[config.mk]
export PLATFORM = ihp-sg13g2
export DESIGN_NAME = mdu_hilo
export DESIGN_NICKNAME = d
export VERILOG_FILES = /design/src/rtl/mdu_hilo.sv
export SDC_FILE = /design/constraint.sdc
export NUM_CORES = 1
export LEC_CHECK = 0
export BUFFER_PORTS_ARGS = -buffer_cell sg13g2_buf_1
export CAP_MARGIN = 10
export CORE_MARGIN = 35
export CORE_UTILIZATION = 50
export CTS_CLUSTER_SIZE = 6
export DETAILED_ROUTE_END_ITERATION = 10
export GPL_ROUTABILITY_DRIVEN = 0
export PLACE_DENSITY = 0.78
export SYNTH_ARGS = -nofsm -noshare
export SYNTH_HDL_FRONTEND = slang
export SYNTH_SLANG_ARGS = --single-unit
[constraint.sdc]
create_clock -name clk -period 2.97 [get_ports clk]
set_clock_uncertainty 0.1 [all_clocks]
set_input_delay 0.594 -clock clk [delete_from_list [all_inputs] [get_ports clk]]
set_output_delay 0.594 -clock clk [all_outputs]
set_load 0.01 [all_outputs]
[src/rtl/mdu_hilo.sv]
// mdu_hilo: multi-cycle multiply/divide unit that owns the architectural HI/LO registers.
// Optional feature macro MDU_CANCEL_EN adds a cancel input that flushes an in-flight op.
module mdu_hilo #(
  parameter int unsigned MUL_FAST = 0,
  parameter int unsigned ITER     = 32
) (
  input  logic        clk,
  input  logic        rst_n,
  input  logic        start,
  input  logic [2:0]  op,
  input  logic [31:0] X,
  input  logic [31:0] Y,
`ifdef MDU_CANCEL_EN
  input  logic        cancel,
`endif
  output logic        busy,
  output logic        done,
  output logic        div_by_zero,
  output logic [31:0] HI,
  output logic [31:0] LO
);

  localparam int unsigned CntW = (ITER > 1) ? $clog2(ITER) : 1;

  localparam logic [2:0] OpMult  = 3'd0;
  localparam logic [2:0] OpMultu = 3'd1;
  localparam logic [2:0] OpDiv   = 3'd2;
  localparam logic [2:0] OpDivu  = 3'd3;
  localparam logic [2:0] OpMthi  = 3'd4;
  localparam logic [2:0] OpMtlo  = 3'd5;

  typedef enum logic [1:0] {StIdle, StRun, StFix} state_e;

  state_e          state_q, state_d;
  logic [CntW-1:0] cnt_q, cnt_d;
  // Multiply: {partial product, remaining multiplier}. Divide: {remainder, dividend/quotient}.
  logic [63:0]     acc_q, acc_d;
  logic [31:0]     opb_q, opb_d;
  logic            is_div_q, is_div_d;
  logic            neg_res_q, neg_res_d;
  logic            neg_rem_q, neg_rem_d;
  logic            dz_q, dz_d;
  logic [31:0]     hi_q, hi_d;
  logic [31:0]     lo_q, lo_d;
  logic            done_q, done_d;
  logic            dbz_q, dbz_d;

  logic            is_signed;
  logic [31:0]     x_mag, y_mag;
  logic [32:0]     mul_sum;
  logic [32:0]     div_diff;
  logic [63:0]     prod_fix;
  logic [31:0]     quo_fix, rem_fix;

  // MULT and DIV are the even opcodes of the mult/div group.
  assign is_signed = ~op[0];
  assign x_mag     = (is_signed && X[31]) ? -X : X;
  assign y_mag     = (is_signed && Y[31]) ? -Y : Y;

  assign mul_sum  = {1'b0, acc_q[63:32]} + (acc_q[0] ? {1'b0, opb_q} : 33'd0);
  assign div_diff = acc_q[63:31] - {1'b0, opb_q};

  assign prod_fix = neg_res_q ? -acc_q : acc_q;
  // A zero divisor leaves the dividend magnitude as remainder, so the normal
  // remainder sign fix already reproduces X; only the quotient needs forcing.
  assign quo_fix  = dz_q ? 32'hFFFF_FFFF : (neg_res_q ? -acc_q[31:0] : acc_q[31:0]);
  assign rem_fix  = neg_rem_q ? -acc_q[63:32] : acc_q[63:32];

  always_comb begin
    state_d   = state_q;
    cnt_d     = cnt_q;
    acc_d     = acc_q;
    opb_d     = opb_q;
    is_div_d  = is_div_q;
    neg_res_d = neg_res_q;
    neg_rem_d = neg_rem_q;
    dz_d      = dz_q;
    hi_d      = hi_q;
    lo_d      = lo_q;
    done_d    = 1'b0;
    dbz_d     = 1'b0;

    case (state_q)
      StIdle: begin
        if (start) begin
          case (op)
            OpMult, OpMultu, OpDiv, OpDivu: begin
              is_div_d  = op[1];
              neg_res_d = is_signed & (X[31] ^ Y[31]);
              neg_rem_d = is_signed & X[31];
              dz_d      = op[1] & (Y == 32'd0);
              cnt_d     = '0;
              if (op[1]) begin
                opb_d   = y_mag;
                acc_d   = {32'd0, x_mag};
                state_d = StRun;
              end else if (MUL_FAST != 0) begin
                opb_d   = x_mag;
                acc_d   = 64'(x_mag) * 64'(y_mag);
                state_d = StFix;
              end else begin
                opb_d   = x_mag;
                acc_d   = {32'd0, y_mag};
                state_d = StRun;
              end
            end
            OpMthi:  hi_d = X;
            OpMtlo:  lo_d = X;
            default: ;
          endcase
        end
      end

      StRun: begin
        if (is_div_q) begin
          // Restoring step: keep the shifted remainder when the trial subtract goes negative.
          acc_d = div_diff[32] ? {acc_q[62:0], 1'b0}
                               : {div_diff[31:0], acc_q[30:0], 1'b1};
        end else begin
          acc_d = {mul_sum, acc_q[31:1]};
        end
        cnt_d = cnt_q + 1'b1;
        if (cnt_q == CntW'(ITER - 1)) begin
          state_d = StFix;
        end
      end

      StFix: begin
        state_d = StIdle;
        done_d  = 1'b1;
        dbz_d   = dz_q;
        if (is_div_q) begin
          hi_d = rem_fix;
          lo_d = quo_fix;
        end else begin
          hi_d = prod_fix[63:32];
          lo_d = prod_fix[31:0];
        end
      end

      default: state_d = StIdle;
    endcase

`ifdef MDU_CANCEL_EN
    if (cancel && (state_q != StIdle)) begin
      state_d = StIdle;
      done_d  = 1'b0;
      dbz_d   = 1'b0;
      hi_d    = hi_q;
      lo_d    = lo_q;
    end
`endif
  end

  always_ff @(posedge clk or negedge rst_n) begin
    if (!rst_n) begin
      state_q   <= StIdle;
      cnt_q     <= '0;
      acc_q     <= '0;
      opb_q     <= '0;
      is_div_q  <= 1'b0;
      neg_res_q <= 1'b0;
      neg_rem_q <= 1'b0;
      dz_q      <= 1'b0;
      hi_q      <= '0;
      lo_q      <= '0;
      done_q    <= 1'b0;
      dbz_q     <= 1'b0;
    end else begin
      state_q   <= state_d;
      cnt_q     <= cnt_d;
      acc_q     <= acc_d;
      opb_q     <= opb_d;
      is_div_q  <= is_div_d;
      neg_res_q <= neg_res_d;
      neg_rem_q <= neg_rem_d;
      dz_q      <= dz_d;
      hi_q      <= hi_d;
      lo_q      <= lo_d;
      done_q    <= done_d;
      dbz_q     <= dbz_d;
    end
  end

  assign busy        = (state_q != StIdle);
  assign done        = done_q;
  assign div_by_zero = dbz_q;
  assign HI          = hi_q;
  assign LO          = lo_q;

endmodule

==> results of run 1 <==
-- cells in the mapped netlist --
master	count
o21ai_1	262
nor4_1	28
a21o_1	52
or4_1	9
nand4_1	25
a21oi_2	1
nor2_2	1
nor2_1	155
or3_1	8
nor3_1	71
nor4_2	5
and4_1	3
nand3_1	37
buf_1	253
and3_1	23
nand2_1	248
inv_2	1
or2_1	22
inv_1	80
nand2b_1	74
dlygate4sd2_1	1
nand3b_1	12
xnor2_1	171
or2_2	1
buf_4	35
a221oi_1	31
buf_2	15
and2_1	47
a22oi_1	102
a21oi_1	180
mux2_1	54
nor2b_1	37
dfrbpq_1	173
xor2_1	56
buf_8	5
-- registers in the layout (all words and copies together), names as in the netlist --
signal	flops
cnt_q	5
neg_rem_q	1
acc_q	64
state_q	2
HI	32
LO	32
neg_res_q	1
opb_q	32
is_div_q	1
done	1
dz_q	1
div_by_zero	1
-- final cells by class --
class                   instances  share of cell area [%]
clock buffers                  49                   4.785
multi-input cells            1715                   55.84
clock inverters                13                  0.2251
inverters                      81                   1.408
flip-flops and latches        173                   26.97
repair buffers                445                   10.78
-- worst max-delay path, delay by kind of cell, from the launching register on --
family / cells / cell delay (ns)
compound gates: 9 / 1.20
xor+xnor: 1 / 0.13
buf+inv: 3 / 0.43
flops: 1 / 0.30
simple gates: 4 / 0.50
-- metal layers --
layer / GRT usage (%) / wire length (um) / part of all wire (%) / up-vias
Metal5: 0.04197 / 306 / 0.40 / -
Metal2: 24.53 / 36000 / 47 / 8158
Metal3: 15.88 / 33540 / 43 / 1073
Metal4: 0.8096 / 7303 / 9.5 / 35
Metal1: - / - / - / 8224
-- repair_timing --
item,4_1_cts,5_1_grt
gates resized for setup,0,15
setup buffers,0,6
endpoints found under the hold margin,0,0
endpoints found under the setup margin,0,32
-- power groups by stage --
| stage | logic, mW | registers [mW] | clock network, mW |
|---|---|---|---|
| 2_1_floorplan | 6.83 | 5.00 | 0 |
| 3_3_place_gp | 8.27 | 5.52 | 0 |
| 3_5_place_dp | 8.53 | 5.55 | 0 |
| 4_1_cts | 8.59 | 5.53 | 2.42 |
| 5_1_grt | 9.69 | 5.65 | 2.52 |
| 6_report | 8.84 | 5.55 | 2.43 |
-- worst paths after layout --
| check | from | endpoint | cells past startpoint |
|---|---|---|---|
| worst max-delay path | acc_q[38]$_DFFE_PN0P_ | acc_q[62]$_DFFE_PN0P_ | 17 |
| worst min-delay path | HI[0]$_DFFE_PN0P_ | HI[0]$_DFFE_PN0P_ | 2 |
| worst max register to register | acc_q[38]$_DFFE_PN0P_ | acc_q[62]$_DFFE_PN0P_ | 17 |
| worst min register to register | HI[0]$_DFFE_PN0P_ | HI[0]$_DFFE_PN0P_ | 2 |
| max in group asynchronous | rst_n | HI[27]$_DFFE_PN0P_ | 4 |
| min in group asynchronous | rst_n | acc_q[26]$_DFFE_PN0P_ | 1 |
-- kinds of logic (layout without fill, tap and decap cells) --
group                     after synthesis  in the layout  share of synthesized area, %
AOI/OAI and AO/OA                     628            628                         21.51
DFF                                   173            173                         29.21
xor gates and xnor gates              227            227                         11.36
and+or+nand+nor                       806            806                         24.01
muxes                                  54             54                         3.377
buffers and inverters                 390            588                         10.53
==> out/metrics.cfg, run 1 <==
[finish]
antenna_cells=0
regArea_um2=8477
multi_input_area_um2=17550
area_growth_pct=8.335
finalInstanceArea_um2=31430
drive_gt1_share_pct=3.918
final_common_cell=buf_1
fill_cells=3152
final_cell_count_no_fill=2476
mostFrequentLayoutCells=416 x buf_1, 262 x o21ai_1, 248 x nand2_1
final_core_util_pct=55.78
layout.nets=2535

[sta]
finalSetupViolCount=0
drv_slew=0
min_period_ns=2.788
fin_setup_tns_ns=0
worstMarginPinSlew_ns=0.5315
fmax_mhz=358.7
post-route-period-util_pct=93.86
finalHoldViolations=0
timing.hold.ws_ns=0.1801
fin_ws_ns=0.1822
rsz0062_at_grt=false
drv_fanout=1
relSlewSlack_pct=78.80

[global_routing]
gr-total-overflow=0
grt_usage_pct=10.08
grt_pass1_wl_um=115900
grt_pass1_vias=16345
grt_max_degree=17
antenna_found_initial=0

[route]
via_per_inst=7.064
vias=17490
drc=0
drt-wirelength-per-cell_um=31.16
firstDrtPassIters=7
routed_wl_um=77150
first_iter_violations=1557
antenna_left=0

[placed_design]
place_area_um2=29720
post-place-ws_ns=-0.03985
dp_cells=2408
io_buffers=136
hpwl_um=63180

[setup_path]
critPathMaxStageDelay_ns=0.30
worst_path_max_delay_cell=dfrbpq_1
crit_fanout=8
cpMostUsedCell=o21ai_1
cp.arrival_ns=2.94
path_class=reg -> reg
ff2ff_setup_slack_ns=0.18
crit_path_start_kind=register
cp-end-kind=register
crit_required_ns=3.12
worstPathCellList=buf_2 > nor2_1 > o21ai_1 > nand2_1 > a221oi_1 > buf_2 > a21o_1 > nand3_1 > buf_1 > a22oi_1 > nor3_2 > o21ai_1 > o21ai_1 > a21o_1 > a221oi_1 > xnor2_1 > o21ai_1

[yosys]
syn_area_um2=29020
synth_nets=2348
syn_avg_cell_area_um2=12.74
synth_cells=2278
synth_top_area_share_pct=29.21
synth_cell_types=35
synthTopCellsByArea=dfrbpq_1 29%, xnor2_1 8.6%, o21ai_1 8.2%
ys_ff_latch=173
yosysWarnings=1
synth_top_area_cell=dfrbpq_1
yosysSeqAreaShare_pct=29.21

[pwr]
clkPwrFrac_pct=14.4
p_per_area_nw_per_um2=535.0
p_int_mw=9.972
peakVddDrop_mv=15.53
switching_share_pct=40.69
total_power_mw=16.82
power.leakage_nw=1729
sequentialPowerShare_pct=33.0
switchingPower_mw=6.844
power_frac_comb_pct=52.6

[clocking]
clk_latency_ns=0.38
htree_levels=5
root_buffer=buf_8
clock_sinks=173
cts_inserted_buffers=49
clk_pin_slew_ns=0.03
ctsHoldBuffers=0
clockBufferDepth=3
cts_tree=done

[floorplan]
initial_core_util_pct=51.48
die_x_um=310.9
fp.dieH_um=310.9
rows=62
core_um2=56360
taps=0
pin_count=137
die-area_um2=96660

[hold_path]
min_path_type=reg -> reg

[outcome]
status=finished with violations
violations=fanout limit

[run]
maxCapViolations=0

Note: power is estimated with default switching activity, not from simulation.
==> run 2: changes to the inputs <==
--- a/config.mk
+++ b/config.mk
@@ -13,6 +13,7 @@
 export DETAILED_ROUTE_END_ITERATION = 10
 export GPL_ROUTABILITY_DRIVEN = 0
 export PLACE_DENSITY = 0.78
+export SETUP_SLACK_MARGIN = 0.5
 export SYNTH_ARGS = -nofsm -noshare
 export SYNTH_HDL_FRONTEND = slang
 export SYNTH_SLANG_ARGS = --single-unit
==> run 2 against run 1 <==
Against the previous run:
- the flow finishes with violations (fanout limit, setup timing)
- fmax fell by 12%
- sequential share of layout area down 2.8 points
- utilization up 6.8 points
- sequential cell count did not move
- global-route usage rose by 0.93 points
- critical endpoint is now acc_q[33]$_DFFE_PN0P_
- largest cell class unchanged
==> out/metrics.cfg, run 2 (synthesis gave the netlist of run 1 again) <==
[outcome]
status=finished with violations
violations=fanout limit, setup timing

[setup_path]
ff2ff_setup_slack_ns=-0.20  ; -0.39 ns
r2r-start=opb_q[0]$_DFFE_PN0P_
critPathMaxStageDelay_ns=0.19  ; -0.11 ns
crit_buf_inv=29  ; +26
cp_top_family=buffers and inverters
reg2reg_depth=34  ; +17
crit_required_ns=3.11  ; about the same
crit_fanout=3  ; -5
crit_path_start_kind=register
worst_path_max_delay_cell=dfrbpq_1
cp.arrival_ns=3.32  ; +0.38 ns
path_class=reg -> reg
setup.worst_path.start=opb_q[0]$_DFFE_PN0P_
cp-end-kind=register
cpMostUsedCell=buf_1
r2r-end=acc_q[33]$_DFFE_PN0P_

[floorplan]
initial_core_util_pct=51.48  ; unchanged
rows=62  ; unchanged
die-area_um2=96660  ; unchanged
pin_count=137  ; unchanged
fp.dieH_um=310.9  ; unchanged
die_x_um=310.9  ; unchanged
taps=0  ; unchanged
core_um2=56360  ; unchanged

[global_routing]
grt_max_degree=17  ; unchanged
antenna_found_initial=0  ; unchanged
grt_pass1_vias=17647  ; +8.0%
gr-total-overflow=0  ; unchanged
grt_pass1_wl_um=126100  ; +8.8%
grt_usage_pct=11.01  ; +0.93 points

[sta]
fmax_mhz=315.0  ; -12%
relSlewSlack_pct=75.95  ; -2.9 points
min_period_ns=3.175  ; +0.3871 ns
rsz0062_at_grt=true
worstMarginPinSlew_ns=0.6031  ; +0.07151 ns
finalSetupViolCount=4  ; +4
finalHoldViolations=0  ; unchanged
fin_ws_ns=-0.2049  ; -0.3871 ns
drv_fanout=1  ; unchanged
post-route-period-util_pct=106.9  ; +13 points
drv_slew=0  ; unchanged

[route]
wl_metal3_um=37750  ; +13%
vias=20028  ; +15%
routedLengthmetal2_um=38220  ; +6.1%
drc=0  ; unchanged
wl_metal4_um=16020  ; +120%
antenna_left=0  ; unchanged
via_per_inst=7.291  ; +3.2%
first_iter_violations=2300  ; +48%
drt-wirelength-per-cell_um=33.79  ; +8.4%
firstDrtPassIters=5  ; -2
routed_wl_um=92810  ; +20%

[clocking]
clockBufferDepth=3  ; unchanged
cts_tree=done
clock_sinks=173  ; unchanged
htree_levels=5  ; unchanged
cts_inserted_buffers=49  ; unchanged
clk_pin_slew_ns=0.03  ; about the same
clk_latency_ns=0.39  ; about the same
root_buffer=buf_8

[pwr]
total_power_mw=19.66  ; +17%
p_int_mw=11.47  ; +15%
p_per_area_nw_per_um2=557.8  ; +4.3%
clkPwrFrac_pct=12.5  ; -1.9 points
switchingPower_mw=8.191  ; +20%
switching_share_pct=41.66  ; +0.97 points
sequentialPowerShare_pct=28.4  ; -4.6 points
peakVddDrop_mv=12.55  ; -19%
power_frac_comb_pct=59.1  ; +6.5 points
power.leakage_nw=1605  ; -7.1%

[finish]
final_common_cell=buf_1
largest_reg_flops=64  ; unchanged
mostFrequentLayoutCells=584 x buf_1, 262 x o21ai_1, 233 x nand2_1
drive_gt1_share_pct=12.16  ; +8.2 points
area_growth_pct=21.48
layout.nets=2806  ; +11%
largest-register=acc_q
final_core_util_pct=62.54  ; +6.8 points
antenna_cells=0  ; unchanged
final_cell_count_no_fill=2747  ; +11%
finalInstanceArea_um2=35250  ; +12%

[run]
maxCapViolations=0  ; unchanged

[hold_path]
min_path_cells=2  ; unchanged
hp-start=HI[0]$_DFFE_PN0P_
min_path_type=reg -> reg
holdPathEnd=HI[0]$_DFFE_PN0P_

[placed_design]
dp_cells=2395  ; -0.54%
place_area_um2=29630  ; -0.30%
hpwl_um=62720  ; -0.72%
io_buffers=136  ; unchanged

## run 2: layer usage
metal,part of all wire (%),global-route usage [%],up-vias
Metal1,-,-,8736
Metal2,41,26.01,9121
Metal3,41,16.93,2038
Metal4,17,2.186,133
Metal5,0.89,0.03497,-
## run 2: worst max-delay path by stage
stage / end / cells past startpoint
global placement: acc_q[29]$_DFFE_PN0P_ / 15
CTS: HI[31]$_DFFE_PN0P_ / 15
floorplan: acc_q[29]$_DFFE_PN0P_ / 18
finish: acc_q[33]$_DFFE_PN0P_ / 34
detailed placement: opb_q[31]$_DFFE_PN0P_ / 15
global route: acc_q[33]$_DFFE_PN0P_ / 34
## run 2: worst min-delay path, stage by stage (launching register included)
cell and delay [ns]:
dfrbpq_1 0.17, nand2_1 0.04, o21ai_1 0.04
## run 2: final cells by class
cell class / instances / area (um^2)
fill: 2716 / 21110
multi-input combinational: 1715 / 18090
sequential: 173 / 8511
timing repair buffer: 716 / 6617
clock buffer: 49 / 1504
inverter: 81 / 451.8
clock inverter: 13 / 70.76
## run 2: metrics by stage
stage	setup TNS, ns	setup WS [ns]	hold slack (ns)
CTS	0	0.3353	0.1845
global route	-1.059	-0.3467	0.2053
finish	-0.3232	-0.2049	0.1859
global placement	0	0.06730	0.1755
floorplan	0	0.1826	0.1614
detailed placement	0	0.02197	0.1772
## run 2: power by group through the flow
| stage | registers, mW | logic, mW | clock network (mW) |
|---|---|---|---|
| 3_5_place_dp | 5.52 | 8.51 | 0 |
| 6_report | 5.59 | 11.6 | 2.46 |
| 5_1_grt | 5.67 | 12.3 | 2.56 |
| 3_3_place_gp | 5.49 | 8.28 | 0 |
| 2_1_floorplan | 5.00 | 6.84 | 0 |
| 4_1_cts | 5.51 | 9.44 | 2.43 |
## run 2: repair_timing
item                                    CTS  global route
hold buffers                              0             0
setup buffers                           182           108
resized for setup                       112           204
endpoints found under the setup margin   58            84
pin swaps                                79           127
==> run 3: changes to the inputs <==
--- a/config.mk
+++ b/config.mk
@@ -8,12 +8,13 @@
 export BUFFER_PORTS_ARGS = -buffer_cell sg13g2_buf_1
 export CAP_MARGIN = 10
 export CORE_MARGIN = 35
-export CORE_UTILIZATION = 50
+export CORE_UTILIZATION = 45
 export CTS_CLUSTER_SIZE = 6
 export DETAILED_ROUTE_END_ITERATION = 10
 export GPL_ROUTABILITY_DRIVEN = 0
-export PLACE_DENSITY = 0.78
+export PLACE_DENSITY = 0.72
 export SETUP_SLACK_MARGIN = 0.5
+export SKIP_LAST_GASP = 1
 export SYNTH_ARGS = -nofsm -noshare
 export SYNTH_HDL_FRONTEND = slang
 export SYNTH_SLANG_ARGS = --single-unit
==> run 3 against run 2 <==
Against the previous run:
- the run ends with fanout limit unresolved
- routed wire length shrank 11%
- first-iteration DRC count down 29%
- fmax rose by 16%
- register-to-register slack better by 0.44 ns
- non-clock buffer count fell by 96
- total power decreased by 5.6%
- critical endpoint is now acc_q[62]$_DFFE_PN0P_
- final area shrank 3.5%
- critical path depth fell by 13
- combinational power shrank 9%
- via count is 8.3% lower
- critical path type unchanged
==> out/metrics.cfg, run 3 (synthesis gave the netlist of run 1 again) <==
[run]
maxCapViolations=0  ; unchanged

[sta]
timing.hold.ws_ns=0.1910  ; +0.005057 ns
worstMarginPinSlew_ns=0.5535  ; -0.04960 ns
drv_slew=0  ; unchanged
fmax_mhz=365.9  ; +16%
min_period_ns=2.733  ; -0.4420 ns
fin_ws_ns=0.2371  ; +0.4420 ns
relSlewSlack_pct=77.93  ; +2.0 points
rsz0062_at_grt=true
post-route-period-util_pct=92.02  ; -15 points
drv_fanout=1  ; unchanged
finalSetupViolCount=0  ; -4
finalHoldViolations=0  ; unchanged

[pwr]
peakVddDrop_mv=12.13  ; -3.3%
power.leakage_nw=2045  ; +27%
p_per_area_nw_per_um2=545.2  ; -2.2%

[route]
wl_metal4_um=9139  ; -43%
firstDrtPassIters=5  ; unchanged
drt-wirelength-per-cell_um=31.15  ; -7.8%
drc=0  ; unchanged
routed_wl_um=82580  ; -11%
via_per_inst=6.925  ; -5.0%
antenna_left=0  ; unchanged
wl_metal3_um=35800  ; -5.2%
vias=18357  ; -8.3%
routedLengthmetal2_um=37430  ; -2.0%
first_iter_violations=1641  ; -29%

[setup_path]
path_class=reg -> reg
crit_fanout=8  ; +5
cp.arrival_ns=2.89  ; -0.43 ns
ff2ff_setup_slack_ns=0.24  ; +0.44 ns
endpoint=acc_q[62]$_DFFE_PN0P_
crit_required_ns=3.13  ; +0.02 ns
crit_path_start_kind=register
setup.worst_path.start=acc_q[0]$_DFFE_PN0P_
r2r-start=acc_q[0]$_DFFE_PN0P_
reg2reg_depth=21  ; -38%
r2r-end=acc_q[62]$_DFFE_PN0P_
cp-end-kind=register

[placed_design]
place_area_um2=29670  ; +0.12%
io_buffers=136  ; unchanged
post-place-ws_ns=-0.02397  ; -0.04595 ns
hpwl_um=63470  ; +1.2%
dp_cells=2400  ; +0.21%

[hold_path]
min_path_type=reg -> reg

[floorplan]
core_um2=63230  ; +12%
die-area_um2=104900  ; +8.6%
initial_core_util_pct=45.89  ; -5.6 points
die_x_um=323.9  ; +4.2%
taps=0  ; unchanged
fp.dieH_um=323.9  ; +4.2%
rows=66  ; +6.5%
pin_count=137  ; unchanged

[global_routing]
grt_usage_pct=9.809  ; -1.2 points
grt_pass1_wl_um=120000  ; -4.9%
gr-total-overflow=0  ; unchanged
grt_max_degree=17  ; unchanged
antenna_found_initial=0  ; unchanged
grt_pass1_vias=16713  ; -5.3%

[clocking]
cts_tree=done
cts_inserted_buffers=49  ; unchanged
clockBufferDepth=3  ; unchanged
root_buffer=buf_8
clk_latency_ns=0.39  ; about the same
clk_pin_slew_ns=0.04  ; about the same
clock_sinks=173  ; unchanged
htree_levels=5  ; unchanged

[finish]
largest-register=acc_q
fill_cells=3524  ; +30%
layout.nets=2710  ; -3.4%
area_growth_pct=17.26
mostFrequentLayoutCells=537 x buf_1, 262 x o21ai_1, 237 x nand2_1
final_cell_count_no_fill=2651  ; -3.5%
antenna_cells=0  ; unchanged
drive_gt1_share_pct=10.07  ; -2.1 points
final_common_cell=buf_1
final_core_util_pct=53.81  ; -8.7 points
finalInstanceArea_um2=34020  ; -3.5%
largest_reg_flops=64  ; unchanged

[outcome]
violations=fanout limit
status=finished with violations

## run 3: cell count changes in the layout (fill, tap and decap cells not counted), moves of 4 or more
cell / previous run / this run
nand2_2: 15 / 11
buf_1: 584 / 537
nand2_1: 233 / 237
dfrbpq_1: 153 / 159
buf_8: 75 / 51
buf_2: 70 / 46
dfrbpq_2: 20 / 14
## run 3: worst min-delay path by stage
stage | start | to | slack (ns) | cells past startpoint
2_1_floorplan | neg_rem_q$_DFFE_PN0P_ | neg_rem_q$_DFFE_PN0P_ | 0.16 | 2
3_3_place_gp | HI[0]$_DFFE_PN0P_ | HI[0]$_DFFE_PN0P_ | 0.17 | 2
3_5_place_dp | neg_rem_q$_DFFE_PN0P_ | neg_rem_q$_DFFE_PN0P_ | 0.18 | 2
4_1_cts | neg_rem_q$_DFFE_PN0P_ | neg_rem_q$_DFFE_PN0P_ | 0.19 | 2
5_1_grt | HI[0]$_DFFE_PN0P_ | HI[0]$_DFFE_PN0P_ | 0.20 | 2
6_report | neg_rem_q$_DFFE_PN0P_ | neg_rem_q$_DFFE_PN0P_ | 0.19 | 2
## run 3: final cells by class
cell class | count | area (um^2) | share of cell area (%)
multi-input combinational | 1715 | 18050 | 53.06
timing repair buffer | 620 | 5447 | 16.01
clock inverter | 13 | 70.76 | 0.2080
clock buffer | 49 | 1504 | 4.421
sequential | 173 | 8500 | 24.98
inverter | 81 | 450.0 | 1.323
## run 3: timing repair
item                       CTS  global route
resized for setup           92           134
pin swaps                   50           111
setup buffers              117            72
hold endpoints to repair     0             0
hold buffers                 0             0
gates cloned                 0             0
setup endpoints to repair   54            83
## run 3: metrics by stage
| stage | TNS, ns | total power, mW |
|---|---|---|
| after CTS | 0 | 17.20 |
| final | 0 | 18.55 |
| after floorplan | 0 | 11.84 |
| after global routing | 0 | 19.55 |
| after detailed placement | -0.06002 | 14.02 |
| after global placement | 0 | 13.76 |
## run 3: critical path, stage by stage (launching register included)
cell and delay (ns):
dfrbpq_2 0.18, buf_2 0.07, buf_8 0.08, buf_16 0.07, buf_16 0.08, buf_16 0.07
and3_1 0.08, nor4_2 0.18, nand2_2 0.10, buf_1 0.10, nand2b_1 0.12, a21oi_2 0.08
nand3_1 0.18, a221oi_1 0.23, nor3_2 0.10, o21ai_1 0.12, buf_2 0.11, o21ai_1 0.06
a21o_1 0.13, a221oi_1 0.16, xnor2_1 0.13, o21ai_1 0.06
## run 3: per-layer routing
metal	vias to the layer above	part of all wire [%]	track usage, %
Metal5	-	0.24	0
Metal4	29	11	1.019
Metal3	1264	43	15.58
Metal2	8497	45	23.51
Metal1	8567	-	-
## run 3: power breakdown
group / internal (mW) / switching, mW
Combinational: 4.72 / 5.76
Sequential: 4.73 / 0.871
Clock: 1.61 / 0.855
Total: 11.1 / 7.49
